===== config.mk =====
export PLATFORM = asap7
export DESIGN_NAME = card_dealer
export DESIGN_NICKNAME = d
export VERILOG_FILES = /design/src/rtl/card_dealer_pkg.sv /design/src/rtl/card_dealer_lfsr16.sv /design/src/rtl/card_dealer.sv
export SDC_FILE = /design/constraint.sdc
export NUM_CORES = 1
export LEC_CHECK = 0
export BUFFER_PORTS_ARGS = -buffer_cell BUFx4_ASAP7_75t_R
export CORE_ASPECT_RATIO = 2
export CORE_MARGIN = 1.5
export CORE_UTILIZATION = 43
export CORNER = BC
export CTS_CLUSTER_SIZE = 30
export DETAILED_ROUTE_END_ITERATION = 6
export PLACE_DENSITY_LB_ADDON = 0.2
export SLEW_MARGIN = 5
export SYNTH_ARGS = -nofsm -noshare
export SYNTH_HDL_FRONTEND = slang
export SYNTH_HIERARCHICAL = 1
export SYNTH_MINIMUM_KEEP_SIZE = 0
export SYNTH_SLANG_ARGS = --single-unit

===== constraint.sdc =====
# times in ps, capacitances in fF
create_clock -name i_clk -period 350 [get_ports i_clk]
set_input_delay 35 -clock i_clk [delete_from_list [all_inputs] [get_ports i_clk]]
set_output_delay 35 -clock i_clk [all_outputs]
set_load 10 [all_outputs]

===== src/rtl/card_dealer_pkg.sv =====
// Shared types and constants for the card dealer and its LFSR.
package card_dealer_pkg;

  typedef logic [3:0] card;

  localparam int          DECK_SIZE    = 52;
  localparam card         ACE_VALUE    = 4'd1;
  localparam card         FACE_VALUE   = 4'd10;
  localparam logic [15:0] DEFAULT_SEED = 16'hACE1;
  localparam logic [15:0] LFSR_MASK    = 16'hB400;

  typedef enum logic {
    ST_SHUFFLE = 1'b0,
    ST_READY   = 1'b1
  } state_e;

  // Blackjack value of slot k in a freshly collected deck: ranks A..K, faces count 10.
  function automatic card canon_value(input int k);
    int v;
    v = (k % 13) + 1;
    if (v > int'(FACE_VALUE)) v = int'(FACE_VALUE);
    return card'(v);
  endfunction

endpackage


===== src/rtl/card_dealer_lfsr16.sv =====
// 16-bit Galois LFSR, free-running; reseeded while reset is held.
module lfsr16 #(
  parameter logic [15:0] DEFAULT_SEED = card_dealer_pkg::DEFAULT_SEED
) (
  input  logic        i_clk,
  input  logic        i_reset_n,
  input  logic [15:0] i_seed,
  output logic [15:0] o_value
);

  logic [15:0] lfsr_q, lfsr_d;

  // Shift right, fold the mask in when the bit falling out is set.
  always_comb begin
    lfsr_d = lfsr_q >> 1;
    if (lfsr_q[0]) lfsr_d = (lfsr_q >> 1) ^ card_dealer_pkg::LFSR_MASK;
  end

  // A zero seed would lock the register up, so fall back to the default.
  always_ff @(posedge i_clk) begin
    if (!i_reset_n) lfsr_q <= (i_seed == 16'd0) ? DEFAULT_SEED : i_seed;
    else            lfsr_q <= lfsr_d;
  end

  assign o_value = lfsr_q;

endmodule


===== src/rtl/card_dealer.sv =====
// 52-card blackjack deck with in-place Fisher-Yates shuffle and single-card dealing.
module card_dealer
  import card_dealer_pkg::*;
#(
  parameter bit          SHUFFLE_EN   = 1'b1,
  parameter logic [15:0] DEFAULT_SEED = card_dealer_pkg::DEFAULT_SEED
) (
  input  logic        i_clk,
  input  logic        i_reset_n,
  input  logic [15:0] i_seed,
  input  logic        i_dealReq,
  input  logic        i_shuffle,
  output logic        o_addNewCard,
  output card         o_newCard,
  output logic [5:0]  o_cardsRemaining,
  output logic        o_deckEmpty,
  output logic        o_busy
);

  localparam state_e     RESET_STATE = SHUFFLE_EN ? ST_SHUFFLE : ST_READY;
  localparam logic [5:0] LAST_IDX    = 6'(DECK_SIZE - 1);

  state_e      state_q, state_d;
  logic [5:0]  idx_q, idx_d;
  logic [5:0]  ptr_q, ptr_d;
  card         deck_q [DECK_SIZE];
  logic        add_q;
  card         newCard_q;
  logic        swap_go, deal_go;
  logic [15:0] lfsr;
  logic [5:0]  r;
  logic        lfsr_unused;

  lfsr16 #(.DEFAULT_SEED(DEFAULT_SEED)) u_lfsr (
    .i_clk    (i_clk),
    .i_reset_n(i_reset_n),
    .i_seed   (i_seed),
    .o_value  (lfsr)
  );

  // Only the low six bits pick the swap partner; out-of-range picks are rejected.
  assign r           = lfsr[5:0];
  assign lfsr_unused = ^lfsr[15:6];

  // Next state: one swap per accepted sample while shuffling, otherwise shuffle/deal.
  always_comb begin
    state_d = state_q;
    idx_d   = idx_q;
    ptr_d   = ptr_q;
    swap_go = 1'b0;
    deal_go = 1'b0;
    case (state_q)
      ST_SHUFFLE: begin
        if (r <= idx_q) begin
          swap_go = 1'b1;
          if (idx_q == 6'd1) state_d = ST_READY;
          else               idx_d   = idx_q - 6'd1;
        end
      end
      ST_READY: begin
        // Shuffle beats a simultaneous deal request.
        if (i_shuffle) begin
          ptr_d = 6'd0;
          if (SHUFFLE_EN) begin
            state_d = ST_SHUFFLE;
            idx_d   = LAST_IDX;
          end
        end else if (i_dealReq && (int'(ptr_q) < DECK_SIZE)) begin
          deal_go = 1'b1;
          ptr_d   = ptr_q + 6'd1;
        end
      end
      default: state_d = ST_READY;
    endcase
  end

  // Control registers.
  always_ff @(posedge i_clk) begin
    if (!i_reset_n) begin
      state_q <= RESET_STATE;
      idx_q   <= LAST_IDX;
      ptr_q   <= 6'd0;
    end else begin
      state_q <= state_d;
      idx_q   <= idx_d;
      ptr_q   <= ptr_d;
    end
  end

  // Deck storage: canonical load on reset, swap of slots idx and r when accepted.
  always_ff @(posedge i_clk) begin
    if (!i_reset_n) begin
      for (int k = 0; k < DECK_SIZE; k++) deck_q[k] <= canon_value(k);
    end else if (swap_go) begin
      deck_q[idx_q] <= deck_q[r];
      deck_q[r]     <= deck_q[idx_q];
    end
  end

  // Deal strobe and card; the card value holds until the next deal.
  always_ff @(posedge i_clk) begin
    if (!i_reset_n) begin
      add_q     <= 1'b0;
      newCard_q <= '0;
    end else begin
      add_q <= deal_go;
      if (deal_go) newCard_q <= deck_q[ptr_q];
    end
  end

  assign o_addNewCard     = add_q;
  assign o_newCard        = newCard_q;
  assign o_cardsRemaining = 6'(DECK_SIZE) - ptr_q;
  assign o_deckEmpty      = (int'(ptr_q) == DECK_SIZE);
  assign o_busy           = (state_q == ST_SHUFFLE);

endmodule

==> results of run 1 <==
==> through the flow <==
step	setup WS, ps	TNS [ps]	area (sq um)
2_1_floorplan	39.6	0	336
3_3_place_gp	9.15	0	345
3_5_place_dp	5.61	0	345
4_1_cts	7.64	0	355
5_1_grt	-2.85	-2.85	355
6_report	-3.83	-6.68	355
==> state kept, by name, indices dropped and copies added, names as in the netlist, named ones only <==
name,count
deck_q,256
idx_q,6
o_addNewCard,1
o_newCard,4
ptr_q,6
state_q,1
u_lfsr/o_value,16
==> power groups by stage <==
| stage | Combinational, mW | Clock (mW) | Sequential, mW |
|---|---|---|---|
| floorplan | 1.48 | 0 | 1.66 |
| detailed placement | 1.92 | 0 | 1.70 |
| global route | 2.00 | 1.11 | 1.66 |
| global placement | 1.91 | 0 | 1.70 |
| finish | 1.99 | 1.08 | 1.66 |
| CTS | 1.93 | 1.07 | 1.66 |
==> per-layer routing <==
| layer | vias up | global-route usage (%) | wire length (microns) |
|---|---|---|---|
| M1 | 10778 | - | - |
| M2 | 17478 | 30.1 | 3640 |
| M3 | 3583 | 37.3 | 7310 |
| M4 | 839 | 4.26 | 1860 |
| M5 | 36 | 11.0 | 1560 |
| M6 | 29 | 0.202 | 29 |
| M7 | - | 1.20 | 115 |
==> repair_timing <==
item / 4_1_cts / 5_1_grt
resized for setup: 0 / 7
hold buffers: 36 / 0
endpoints found under the hold margin: 20 / 0
setup endpoints to repair: 0 / 29
==> worst max path at each step <==
| stage | start | cells after the start | slack [ps] | end |
|---|---|---|---|---|
| floorplan | u_lfsr/o_value[0] | 12 | 40 | deck_q[28][1] |
| global placement | u_lfsr/o_value[2] | 13 | 9 | deck_q[43][0] |
| detailed placement | u_lfsr/o_value[2] | 12 | 6 | deck_q[24][2] |
| CTS | u_lfsr/o_value[2] | 12 | 8 | deck_q[24][2] |
| global route | register | 9 | -3 | deck_q[46][0] |
| finish | register | 11 | -4 | deck_q[46][0] |
==> cell usage in the layout (no fill, tap or decap), types with 4 or more instances in the layout <==
| cell | instances |
|---|---|
| AND4x2_ASAP7_75t_R | 4 |
| OR3x1_ASAP7_75t_R | 240 |
| AOI21x1_ASAP7_75t_R | 7 |
| OR4x1_ASAP7_75t_R | 28 |
| AOI221x1_ASAP7_75t_R | 5 |
| OA221x2_ASAP7_75t_R | 4 |
| XNOR2x2_ASAP7_75t_R | 7 |
| AND2x2_ASAP7_75t_R | 72 |
| AND4x1_ASAP7_75t_R | 22 |
| AO31x2_ASAP7_75t_R | 6 |
| AO32x1_ASAP7_75t_R | 88 |
| BUFx2_ASAP7_75t_R | 38 |
| AO33x2_ASAP7_75t_R | 25 |
| AO22x1_ASAP7_75t_R | 13 |
| NAND2x1_ASAP7_75t_R | 335 |
| AO21x1_ASAP7_75t_R | 269 |
| INVx1_ASAP7_75t_R | 276 |
| OAI21x1_ASAP7_75t_R | 16 |
| OR2x2_ASAP7_75t_R | 45 |
| AO222x2_ASAP7_75t_R | 4 |
| BUFx4_ASAP7_75t_R | 32 |
| OA31x2_ASAP7_75t_R | 8 |
| OA22x2_ASAP7_75t_R | 25 |
| OA222x2_ASAP7_75t_R | 7 |
| AO221x1_ASAP7_75t_R | 51 |
| OAI22x1_ASAP7_75t_R | 10 |
| NAND3x1_ASAP7_75t_R | 11 |
| NAND2x2_ASAP7_75t_R | 10 |
| AOI22x1_ASAP7_75t_R | 17 |
| AND3x1_ASAP7_75t_R | 141 |
| BUFx6f_ASAP7_75t_R | 57 |
| AOI211x1_ASAP7_75t_R | 4 |
| OA21x2_ASAP7_75t_R | 86 |
| DFFHQNx1_ASAP7_75t_R | 293 |
| OA211x2_ASAP7_75t_R | 387 |
| INVx2_ASAP7_75t_R | 5 |
| OA33x2_ASAP7_75t_R | 40 |
| NOR2x1_ASAP7_75t_R | 47 |
| BUFx16f_ASAP7_75t_R | 14 |
| BUFx3_ASAP7_75t_R | 140 |
==> area by class of cell <==
| cell class | count | area, sq um |
|---|---|---|
| fill | 4035 | 416 |
| multi-input combinational | 2053 | 214 |
| sequential | 296 | 86.4 |
| timing repair buffer | 267 | 26.8 |
| inverter | 281 | 12.4 |
| tap | 290 | 8.46 |
| clock buffer | 25 | 6.85 |
| clock inverter | 5 | 0.510 |
==> worst max-delay path, stage by stage, from the launching register on <==
cell,delay (ps)
DFFHQNx2_ASAP7_75t_R,44
BUFx6f_ASAP7_75t_R,19
BUFx6f_ASAP7_75t_R,25
NAND2x1_ASAP7_75t_R,9
OA211x2_ASAP7_75t_R,28
OR3x1_ASAP7_75t_R,24
AO33x2_ASAP7_75t_R,31
OA21x2_ASAP7_75t_R,20
OR3x2_ASAP7_75t_R,28
BUFx6f_ASAP7_75t_R,17
AO32x1_ASAP7_75t_R,37
AO21x1_ASAP7_75t_R,16
==> run summary, run 1 <==
The number of warnings reported in the yosys synthesis log was 33; the global routing usage summed across all routing layers was 17.2%. For hold timing, the worst endpoint is u_lfsr/o_value[8]. The run gives -4 ps as the reg-to-reg setup timing slack.

The area growth from synthesis to layout is 5.76%. The worst hold path begins at i_seed[8]. The first-pass GRT wire length was 19400 microns.

For the worst-skew pair, the clock arrives at the later sink with an insertion delay of 74 ps. The net count of the finished layout is 2936. In this run the power spent charging and discharging nets is 1.83 mW.

The tools report the required time of the critical path as 417 ps. The floorplan step defined a die boundary enclosing 968 sq um. Across all hold checks on the routed design, the worst slack comes to 6.55 ps.

The die width is 22.8 microns, and the clock slew at the register clock pins of the worst setup and hold paths is 14 ps. The clock network accounts for 22.8% of the total power. For this block, the routed nets add up to 14500 microns of wire.

The fraction of power spent switching nets is 38.7%. The total area inside the core boundary comes to 772 sq um. The clock passes through at most 3 buffers. Setup violations remaining at the end of the flow were counted as 4.

The synthesized netlist occupies a cell area of 336 sq um. The root buffer cell was BUFx8_ASAP7_75t_R. The number of I/O pins is 33, and the total iterations of the first detailed-routing run is 6.

Routability-driven placement finished with a final weighted congestion of 0.702. Count of endpoints failing hold in the final timing report: 0. Measured in cells, the most critical reg-to-reg path has a length of 11. The worst min-delay path class was primary input to register.

The number of max-slew violations in the final report is 0, and the slew at the pin with the worst max-slew slack is 210 ps. The sort of element at the end of the critical path was a register. Along the worst path, the maximum fanout reaches 28.

Across the run, the number of max-cap violations was 0. For the TritonCTS buffer count, the log shows 17. The final reports fail on negative setup slack.

Data arrives at the worst endpoint at 421 ps. After floorplanning, the core was divided into 145 placement rows. The run finished, with violations left. For the CTS H-tree depth, the log shows 1.

Entering global routing, the biggest net connects 122 pins. The initial utilization of the core area, before any placement, comes to 43.5%. Averaged over all synthesized cells, the footprint is 0.115 sq um. The achievable frequency was 2830 MHz; the total setup buffers inserted after CTS was 0. The detail route stage leaves a number of antenna-violating nets equal to 0. For the setup slack of the critical path after layout, the log shows -3.83 ps. The capturing point of the worst reg2reg path was deck_q[46][0]. The tools report the utilization after layout as 46.0%.

The worst hold path was traced through 4 stages. The worst setup path is launched from a register. The power density normalized to cell area is 13300 mW/mm^2, and the per-cell via count in the routed design is 10.2. The via count of the routed design was 32743. TritonCTS built the clock tree. The final clock period utilization by the worst path came out at 101%.

The count of input and output buffers was 32; the number of inserted diodes was 0. The smallest clock period supported by the final layout is computed as 354 ps. Overall power consumption after layout is estimated at 4.73 mW.

Counting every instance in the synthesized netlist gives 2923. In the final layout, the share of cells above drive strength 1 is 35.9%. For this run, design rule violations remaining after detail routing come to 0. For the number of global-route vias before repair, the log shows 27516. The cell count after placement is 3151, and the die height is 42.5 microns. For this design, the sink count on the clock tree is 296.

For this design the static power due to leakage is 255 nW. The tools report the worst max-slew margin expressed relative to the limit as 34.5%. When the netlist entered floorplanning its net count stood at 2943.

The maximum VDD drop is 7630 uV, and the setup clock skew after layout is 9.43 ps. The internal power contribution was 2.90 mW. The critical path in this run is classified as register to register. The total overflow left after global routing is 0. The part of the power in combinational logic is 42.1%. For this block, the initial DRC count from the detailed router was 1209. Dividing the detail-routed wire length by the instance count gives 4.51 microns. Sequential cells account for 35.1% of the total power. The wire-length estimate of the detail-placed layout is 10800 microns.

Setup repair after global routing could not meet its margin everywhere. The finished layout holds 3217 standard cells, fillers aside.
Power figures use the tool's default switching activity.
==> run 2, diff against run 1 <==
- clock period: 350 -> 280 ps (I/O delays scaled with it)
==> run 2 against run 1 <==
Effect of this change: the flow still finishes with violations (negative setup slack); critical path depth grew 2; clock skew fell by 0.91 ps; via count increased by 7.8%; cell count up 12%; sequential share of layout area shrank 2.9 points; first-iteration DRC count barely moved; critical endpoint is now deck_q[34][2]; largest cell class unchanged; largest power group unchanged; highest routed layer unchanged.
==> run summary, run 2 (synthesis gave the netlist of run 1 again) <==
The flow ran to the end, but the final reports show violations. The checks that failed: negative setup slack. Leaving out fill and tap cells, the most frequent cells in the layout are BUFx3_ASAP7_75t_R (404), OA211x2_ASAP7_75t_R (387), NAND2x1_ASAP7_75t_R (316), DFFHQNx1_ASAP7_75t_R (292), INVx1_ASAP7_75t_R (275). CTS placed an instance of BUFx8_ASAP7_75t_R at the clock tree root. The clock slew at the register clock pins of the worst setup and hold paths was 16 ps (about the same).

The logs give 11900 microns (+10%) for the estimated wirelength of the detail-placed design and 968 sq um (unchanged) for the full die area. Cell class contributing the biggest share of worst-path delay: simple AND/OR/NAND/NOR gates. The tools report the total iterations of the first detailed-routing run as 4 (-2).

The placer congestion estimate was 0.720 (+2.4%). Setup repair after global routing could not meet its margin everywhere. The logs give 3 (unchanged) for the largest buffer count on any clock path and 311 nW (+22%) for the standby leakage power. The logs give 21200 microns (+9.5%) for the first-pass GRT wire length and 5.34% (+1.1 points) for the M4 track demand over resource in global routing. The logs give 0 (unchanged) for the number of inserted diodes and 86.4 sq um (about the same) for the sequential cell area.

The setup clock skew after layout came out at 8.51 ps (-0.913 ps). The data arrival time at the worst-slack endpoint was 398 ps (-23 ps). For the worst setup slack before clock tree synthesis, the log shows -58.5 ps (-64.1 ps). The clock sink total was 296 (unchanged); the CTS H-tree depth was 1 (unchanged). The count of input and output buffers was 32 (unchanged). The source of the worst register-to-register timing path is u_lfsr/o_value[2].

The fraction of power spent switching nets is 38.5% (-0.15 points), and the global routing usage summed across all routing layers is 19.0% (+1.8 points). Worst min-delay path class: primary input to register. The run gives 72 ps (-2 ps) as the clock latency at the later pin of the worst-skew pair.

TritonCTS built the clock tree. The logs give 17 (unchanged) for the TritonCTS buffer count and 40.5% (+3.2 points) for the M3 track demand over resource. The power density normalized to cell area works out to 16200 mW/mm^2 (+21%).

deck_q holds more flip-flops than any other register. The worst max-slew margin expressed relative to the limit is 20.3% (-14 points). The logs give 0 (unchanged) for the remaining global-route overflow and 0 (unchanged) for the max-cap violation count.

The critical path depth is 13 (+2). Among all stages on the critical path, the largest delay is contributed by DFFHQNx2_ASAP7_75t_R. The finished layout cell area is 403 sq um (+13%). For the count of endpoints failing hold in the final timing report, the log shows 0 (unchanged). The maximum VDD drop came out at 6480 uV (-15%). The M2 usage was 31.1% (+1.0 points). The critical path capture point is deck_q[34][2].

The post-detailed-route wirelength per cell is 4.45 microns (-1.5%), and the number of global-route vias before repair is 30405 (+10%). The logs give 0 (unchanged) for the number of max-slew violations in the final report and 33 (unchanged) for the number of I/O pins. The worst register-to-register path ends at deck_q[34][2].

Worst hold path stage count: 4 (unchanged). The per-cell via count in the routed design came out at 9.76 (-4.1%). The final clock period utilization by the worst path was 118% (+17 points); the post-placement cell area was 378 sq um (+9.5%). The cell count of the worst reg-to-reg path is 13 (+2).

Traced cell by cell, the critical path runs through INVx4 -> BUFx6f -> NOR2x2 -> BUFx6f -> AND2x6 -> BUFx6f -> AOI22x1 -> AND4x2 -> OAI22x1 -> OR4x1 -> BUFx6f -> AO32x1 -> AO21x1. The worst-path maximum fanout was 22 (-21%). For the number of violations reported at the end of detailed-routing iteration 0, the log shows 1210 (+0.083%).

The tools report the sort of element at the end of the critical path as a register. The die height was 42.5 microns (unchanged). The clock period minus worst slack works out to 331 ps (-23.1 ps). The area growth from synthesis to layout is 19.9%. The setup slack of the critical path after layout is -50.7 ps (-46.9 ps), and the layout net count is 3337 (+14%). The tools report the pin count of the biggest net entering global routing as 70 (-43%). Starting density of the core: 43.5% (unchanged).

The tools report the footprint of the multi-input gates as 219 sq um (+2.5%). The logs give 16100 microns (+11%) for the total wire length and 4.01 mW (+38%) for the internal power contribution. Among the stages of the critical path, the cell type that occurs most often is BUFx6f_ASAP7_75t_R. The type of element launching the critical path is a register. The run gives 35311 (+7.8%) as the via count of the routed design. Tracing the worst setup path back leads to its startpoint at u_lfsr/o_value[2]. The commonest non-fill, non-tap cell in the layout is BUFx3_ASAP7_75t_R. Layer with the highest usage after global routing: M3. The utilization after layout was 52.2% (+6.1 points); the reg-to-reg setup timing slack was -51 ps (-47 ps). The slew at the pin with the worst max-slew slack came out at 255 ps (+45.4 ps). The number of nets with antenna violations after routing was 0 (unchanged); the number of fill cells in the layout was 4084 (+1.2%). The run gives 772 sq um (unchanged) as the placeable core region.

For the part of the power in combinational logic, the log shows 48.8% (+6.7 points). The critical path class is register to register. Site row count: 145 (unchanged). The switching power is 2.51 mW (+37%). The residual DRC count is 0 (unchanged). The tools report the required time of the critical path as 347 ps (-70 ps). Worst path buffer plus inverter count: 5 (+2). The worst stage delay on the critical path works out to 54 ps (+10 ps).

The die width works out to 22.8 microns (unchanged). The achievable frequency was 3020 MHz (+7.0%); the number of flip-flops under the largest register name was 256 (unchanged). The clock share of power came out at 19.4% (-3.4 points).

For the count of final setup violators, the log shows 266 (+262). The proportion of layout cells with a drive suffix above 1 was 45.4% (+9.5 points). The sequential cell fraction of total power was 31.8% (-3.3 points).
-- run 2: how the worst min path moves through the flow --
stage,start,to
final,i_shuffle,state_q
after CTS,i_seed[11],u_lfsr/o_value[11]
after global routing,i_seed[15],u_lfsr/o_value[15]
after global placement,deck_q[63][0],deck_q[63][0]
after detailed placement,deck_q[63][0],deck_q[63][0]
after floorplan,i_seed[12],u_lfsr/o_value[12]
-- run 2: layer usage --
layer / share of wire [%] / wire length (microns) / up-vias
M7: 0.71 / 114 / -
M6: 0.35 / 57 / 24
M5: 13 / 2070 / 57
M4: 13 / 2120 / 1049
M3: 50 / 7980 / 3922
M2: 23 / 3750 / 18670
M1: - / - / 11589
-- run 2: layout make-up --
type / count / area share [%]
Sequential cell: 296 / 21.5
Inverter: 281 / 3.08
Clock buffer: 26 / 1.55
Timing Repair Buffer: 661 / 17.2
Clock inverter: 3 / 0.148
Multi-Input combinational cell: 2059 / 54.5
Timing Repair inverter: 1 / 0.0145
Tap cell: 290 / 2.10
-- run 2: power groups by stage --
stage | sequential [mW] | clock, mW | combinational (mW)
floorplan | 2.07 | 0 | 1.92
global placement | 2.12 | 0 | 2.67
detailed placement | 2.12 | 0 | 2.68
CTS | 2.07 | 1.25 | 2.99
global route | 2.07 | 1.29 | 3.19
finish | 2.07 | 1.26 | 3.18
-- run 2: worst min-delay path, delay by kind of cell --
kind                   cells  cell delay [ps]
AOI/OAI and AO/OA          1               15
buffers and inverters      2               31
and+or+nand+nor            1               10
-- run 2: per-stage QoR --
stage | std cells | TNS (ps) | total power, mW | hold slack (ps)
2_1_floorplan | 2923 | -3025 | 3.99 | 31.6
3_3_place_gp | 3457 | -11011 | 4.79 | 36.4
3_5_place_dp | 3457 | -11093 | 4.80 | 37.2
4_1_cts | 3599 | -7941 | 6.30 | 0.141
5_1_grt | 3617 | -10511 | 6.55 | 1.11
6_report | 3617 | -10591 | 6.52 | 5.84
-- run 2: timing repair --
action | 4_1_cts | 5_1_grt
hold endpoints to repair | 23 | 4
setup endpoints to repair | 264 | 269
cloned | 19 | 4
pin swaps | 40 | 38
setup buffers | 48 | 11
hold buffers | 46 | 4
gates resized for setup | 108 | 39
==> run 3, diff against run 2 <==
- SYNTH_HIERARCHICAL: 1 -> default
- SYNTH_MINIMUM_KEEP_SIZE: 0 -> default
==> run 3 against run 2 <==
Effect of this change: the flow still finishes with violations (negative setup slack); routed wire length decreased by 0.86%; setup slack improved by 1.2 ps; maximum frequency rose by 0.38%; register-to-register slack hardly changed; sequential cell count unchanged; critical endpoint is now deck_q[16][0]; largest power group unchanged.
==> run summary, run 3 <==
The worst min-delay path class is primary input to register. The register with the most flip-flops in the final layout is deck_q. The total wire length was 15900 microns (-0.86%). The synthesized netlist devotes 0% of its cell area to adder and majority cells. The run gives 2858 (-2.9%) as the post-synth net total.

On the critical path, the stage with the largest delay is an instance of DFFHQNx1_ASAP7_75t_R. After synthesis, the most frequently instantiated cells are OA211x2_ASAP7_75t_R (310), DFFHQNx1_ASAP7_75t_R (296), NAND2x1_ASAP7_75t_R (292). The starting density of the core is 43.3% (-0.22 points). The signal on the critical path passes through BUFx3 -> AND2x2 -> BUFx6f -> OA211x2 -> OR4x1 -> OA211x2 -> AO32x2 -> BUFx6f -> BUFx12f -> BUFx12f -> OA22x2. For the utilization after layout, the log shows 52.7% (+0.54 points). The remaining global-route overflow was 0 (unchanged); the placer congestion estimate was 0.738 (+2.5%).

The register bit count reported by yosys came out at 296. Leaving out fill and tap cells, the most frequent cell in the layout is BUFx3_ASAP7_75t_R. The count of input and output buffers was 32 (unchanged); the via count of the routed design was 34930 (-1.1%). The layout net count was 3293 (-1.3%); the per-cell via count in the routed design was 9.78 (+0.14%). Global routing usage summed across all routing layers: 18.5% (-0.45 points).

The final clock period utilization by the worst path is 118% (-0.44 points), and the XOR/XNOR share of the synthesized area is 0.481%. The tools report the number of warnings reported in the yosys synthesis log as 1 (-97%). The number of global-route vias before repair is 29385 (-3.4%), and the post-placement cell area is 375 sq um (-0.67%). The most instantiated flip-flop cell in the synthesis netlist was DFFHQNx1_ASAP7_75t_R.

The startpoint identified for the worst hold timing path is i_shuffle. Yosys attributes the largest share of cell area to DFFHQNx1_ASAP7_75t_R (26%), OA211x2_ASAP7_75t_R (11%), NAND2x1_ASAP7_75t_R (7.7%). Summing the areas of all compound-gate instances in the mapped netlist gives 37.9% of the synthesized area. The power density normalized to cell area was 17800 mW/mm^2 (+10%); the number of inserted diodes was 0 (unchanged). The run gives 0 (unchanged) as the count of endpoints failing hold in the final timing report. The placeable core region was 770 sq um (-0.27%). The post-synthesis instance area came out at 333 sq um (-0.78%). The CTS H-tree depth came out at 1 (unchanged). The cell class contributing the biggest share of worst-path delay was compound AO/OA/AOI/OAI gates.

The count of final setup violators is 267 (+0.38%). The worst path buffer plus inverter count was 5 (unchanged). After synthesis, the share of flip-flops with an asynchronous set or reset is 0%.

The estimated wirelength of the detail-placed design was 12100 microns (+1.2%); the share of Yosys cell area claimed by the top area cell type was 25.9%. The run gives 20600 microns (-2.7%) as the first-pass GRT wire length. The residual DRC count came out at 0 (unchanged). In this run the clock root is driven by a BUFx8_ASAP7_75t_R.

The standby leakage power came out at 312 nW (+0.22%). Critical path class: register to register. TritonCTS built the clock tree. Number of I/O pins: 33 (unchanged).

The maximum VDD drop came out at 7160 uV (+11%). The area added between synthesis and finish is 21.7%. The run gives 296 (unchanged) as the clock sink total. The number of flip-flops under the largest register name was 256 (unchanged); the mean instance size in the synthesized netlist was 0.117 sq um (+2.2%). The run gives 0 (unchanged) as the number of nets with antenna violations after routing. The logs give 3030 MHz (+0.38%) for the achievable frequency and 2838 (-2.9%) for the cell count after synthesis. The clock latency at the later pin of the worst-skew pair is 74 ps (+2 ps), and the site row count is 145 (unchanged). The pin count of the biggest net entering global routing came out at 42 (-40%). The proportion of layout cells with a drive suffix above 1 works out to 44.1% (-1.2 points).

The setup clock skew after layout came out at 10.6 ps (+2.04 ps). The worst setup path is launched from a register. Setup repair after global routing could not meet its margin everywhere. The die width was 22.7 microns (-0.34%).

The run gives 406 sq um (+0.77%) as the finished layout cell area. The largest family of logic cells by synthesized area is compound AO/OA/AOI/OAI gates. Clock period minus worst slack: 329 ps (-1.24 ps). The data arrival time at the worst-slack endpoint was 398 ps (about the same); the die height was 42.4 microns (-0.37%). The run gives 16 (-1) as the TritonCTS buffer count.

The post-detailed-route wirelength per cell came out at 4.46 microns (+0.36%). STA classifies the critical path endpoint as a register. The worst-path maximum fanout works out to 18 (-18%).

The flow ran to the end, but the final reports show violations. In the layout the commonest cells are BUFx3_ASAP7_75t_R (416), OA211x2_ASAP7_75t_R (310), DFFHQNx1_ASAP7_75t_R (291), NAND2x1_ASAP7_75t_R (287), AO21x1_ASAP7_75t_R (265). The clock slew at the register clock pins of the worst setup and hold paths works out to 18 ps (+3 ps).

The number of fill cells in the layout came out at 4079 (-0.12%). After Yosys synthesis, and, or, nand and nor cells account for 26.0% of the synthesized area. The logs give -49.5 ps (+1.24 ps) for the setup slack of the critical path after layout and 25.9% for the share of the yosys chip area belonging to registers. The tools report the full die area as 961 sq um (-0.71%). For the required time of the critical path, the log shows 348 ps (about the same). For the max-cap violation count, the log shows 0 (unchanged). For the number of violations reported at the end of detailed-routing iteration 0, the log shows 1190 (-1.7%).

Top cell type by total area after synthesis: DFFHQNx1_ASAP7_75t_R. The final reports fail on negative setup slack. The worst setup slack before clock tree synthesis was -38.7 ps (+19.8 ps); the worst stage delay on the critical path was 47 ps (-7 ps). The total iterations of the first detailed-routing run came out at 6 (+2). The most common cell in the synthesized netlist is OA211x2_ASAP7_75t_R. The slew at the pin with the worst max-slew slack is 115 ps (-140 ps).

The worst max-slew margin expressed relative to the limit was 64.0% (+44 points). The number of max-slew violations in the final report was 0 (unchanged); the largest buffer count on any clock path was 3 (unchanged). The distinct cell type count after synthesis is 47.
run 3: cell count changes in the layout (fill, tap and decap cells not counted), moves of 36 or more:
cell / change
AND2x2_ASAP7_75t_R: +36
AO22x1_ASAP7_75t_R: +37
AO32x1_ASAP7_75t_R: -39
AOI22x1_ASAP7_75t_R: +41
INVx1_ASAP7_75t_R: -51
OA211x2_ASAP7_75t_R: -77
OA33x2_ASAP7_75t_R: -37
OR3x1_ASAP7_75t_R: -90
OR4x1_ASAP7_75t_R: +58
run 3: kinds of logic after synthesis:
logic type	count (synthesis)
simple gates	942
buf+inv	515
xor+xnor	10
flops	296
compound gates	1075
run 3: report_power, final:
group          switching [mW]  leakage (nW)  internal (mW)  total (mW)
logic                    2.03           261           1.86        3.88
registers               0.217          44.2           1.88        2.10
clock network           0.644          6.42          0.612        1.26
total                    2.89           312           4.35        7.24
run 3: timing repair:
| action | 4_1_cts | 5_1_grt |
|---|---|---|
| endpoints found under the hold margin | 17 | 0 |
| pin swaps | 30 | 68 |
| endpoints found under the setup margin | 267 | 270 |
| setup buffers | 25 | 57 |
| hold buffers | 46 | 0 |
| gates cloned | 12 | 16 |
| gates resized for setup | 86 | 151 |
run 3: worst reg2reg max path: stages (launching register included):
cell and delay (ps):
DFFHQNx1_ASAP7_75t_R 47, BUFx3_ASAP7_75t_R 20, AND2x2_ASAP7_75t_R 18, BUFx6f_ASAP7_75t_R 16
OA211x2_ASAP7_75t_R 51, OR4x1_ASAP7_75t_R 28, OA211x2_ASAP7_75t_R 31, AO32x2_ASAP7_75t_R 36
BUFx6f_ASAP7_75t_R 21, BUFx12f_ASAP7_75t_R 18, BUFx12f_ASAP7_75t_R 23, OA22x2_ASAP7_75t_R 19
run 3: final timing paths:
check                                           to  slack (ps)  cells past startpoint
worst max-delay path                 deck_q[16][0]         -49                     11
worst min-delay path                       state_q           5                      4
worst max register to register       deck_q[16][0]         -49                     11
worst min register to register  u_lfsr.o_value[14]          35                      1
run 3: final cells by class:
type / instances / area (sq um) / area share, %
clock buffer: 21 / 5.88 / 1.45
clock inverter: 7 / 1.15 / 0.284
inverter: 230 / 10.3 / 2.53
multi-input combinational: 2029 / 218 / 53.6
sequential: 296 / 86.4 / 21.3
tap: 290 / 8.46 / 2.08
timing repair buffer: 700 / 76.0 / 18.7
run 3: per-layer routing:
layer | global-route usage, % | routed length [microns]
M2 | 31.4 | 3820
M3 | 39.4 | 7800
M4 | 5.06 | 2140
M5 | 12.9 | 1950
M6 | 0.295 | 47
M7 | 1.90 | 184
run 3: per-stage QoR:
| step | total power [mW] | instances | TNS, ps | hold WS (ps) |
|---|---|---|---|---|
| global route | 7.27 | 3573 | -9028 | 1.42 |
| CTS | 6.71 | 3501 | -6382 | 0.652 |
| floorplan | 4.17 | 2838 | -468 | 29.1 |
| finish | 7.24 | 3573 | -9009 | 4.89 |
| global placement | 5.26 | 3390 | -7082 | 34.5 |
| detailed placement | 5.27 | 3390 | -7514 | 34.4 |
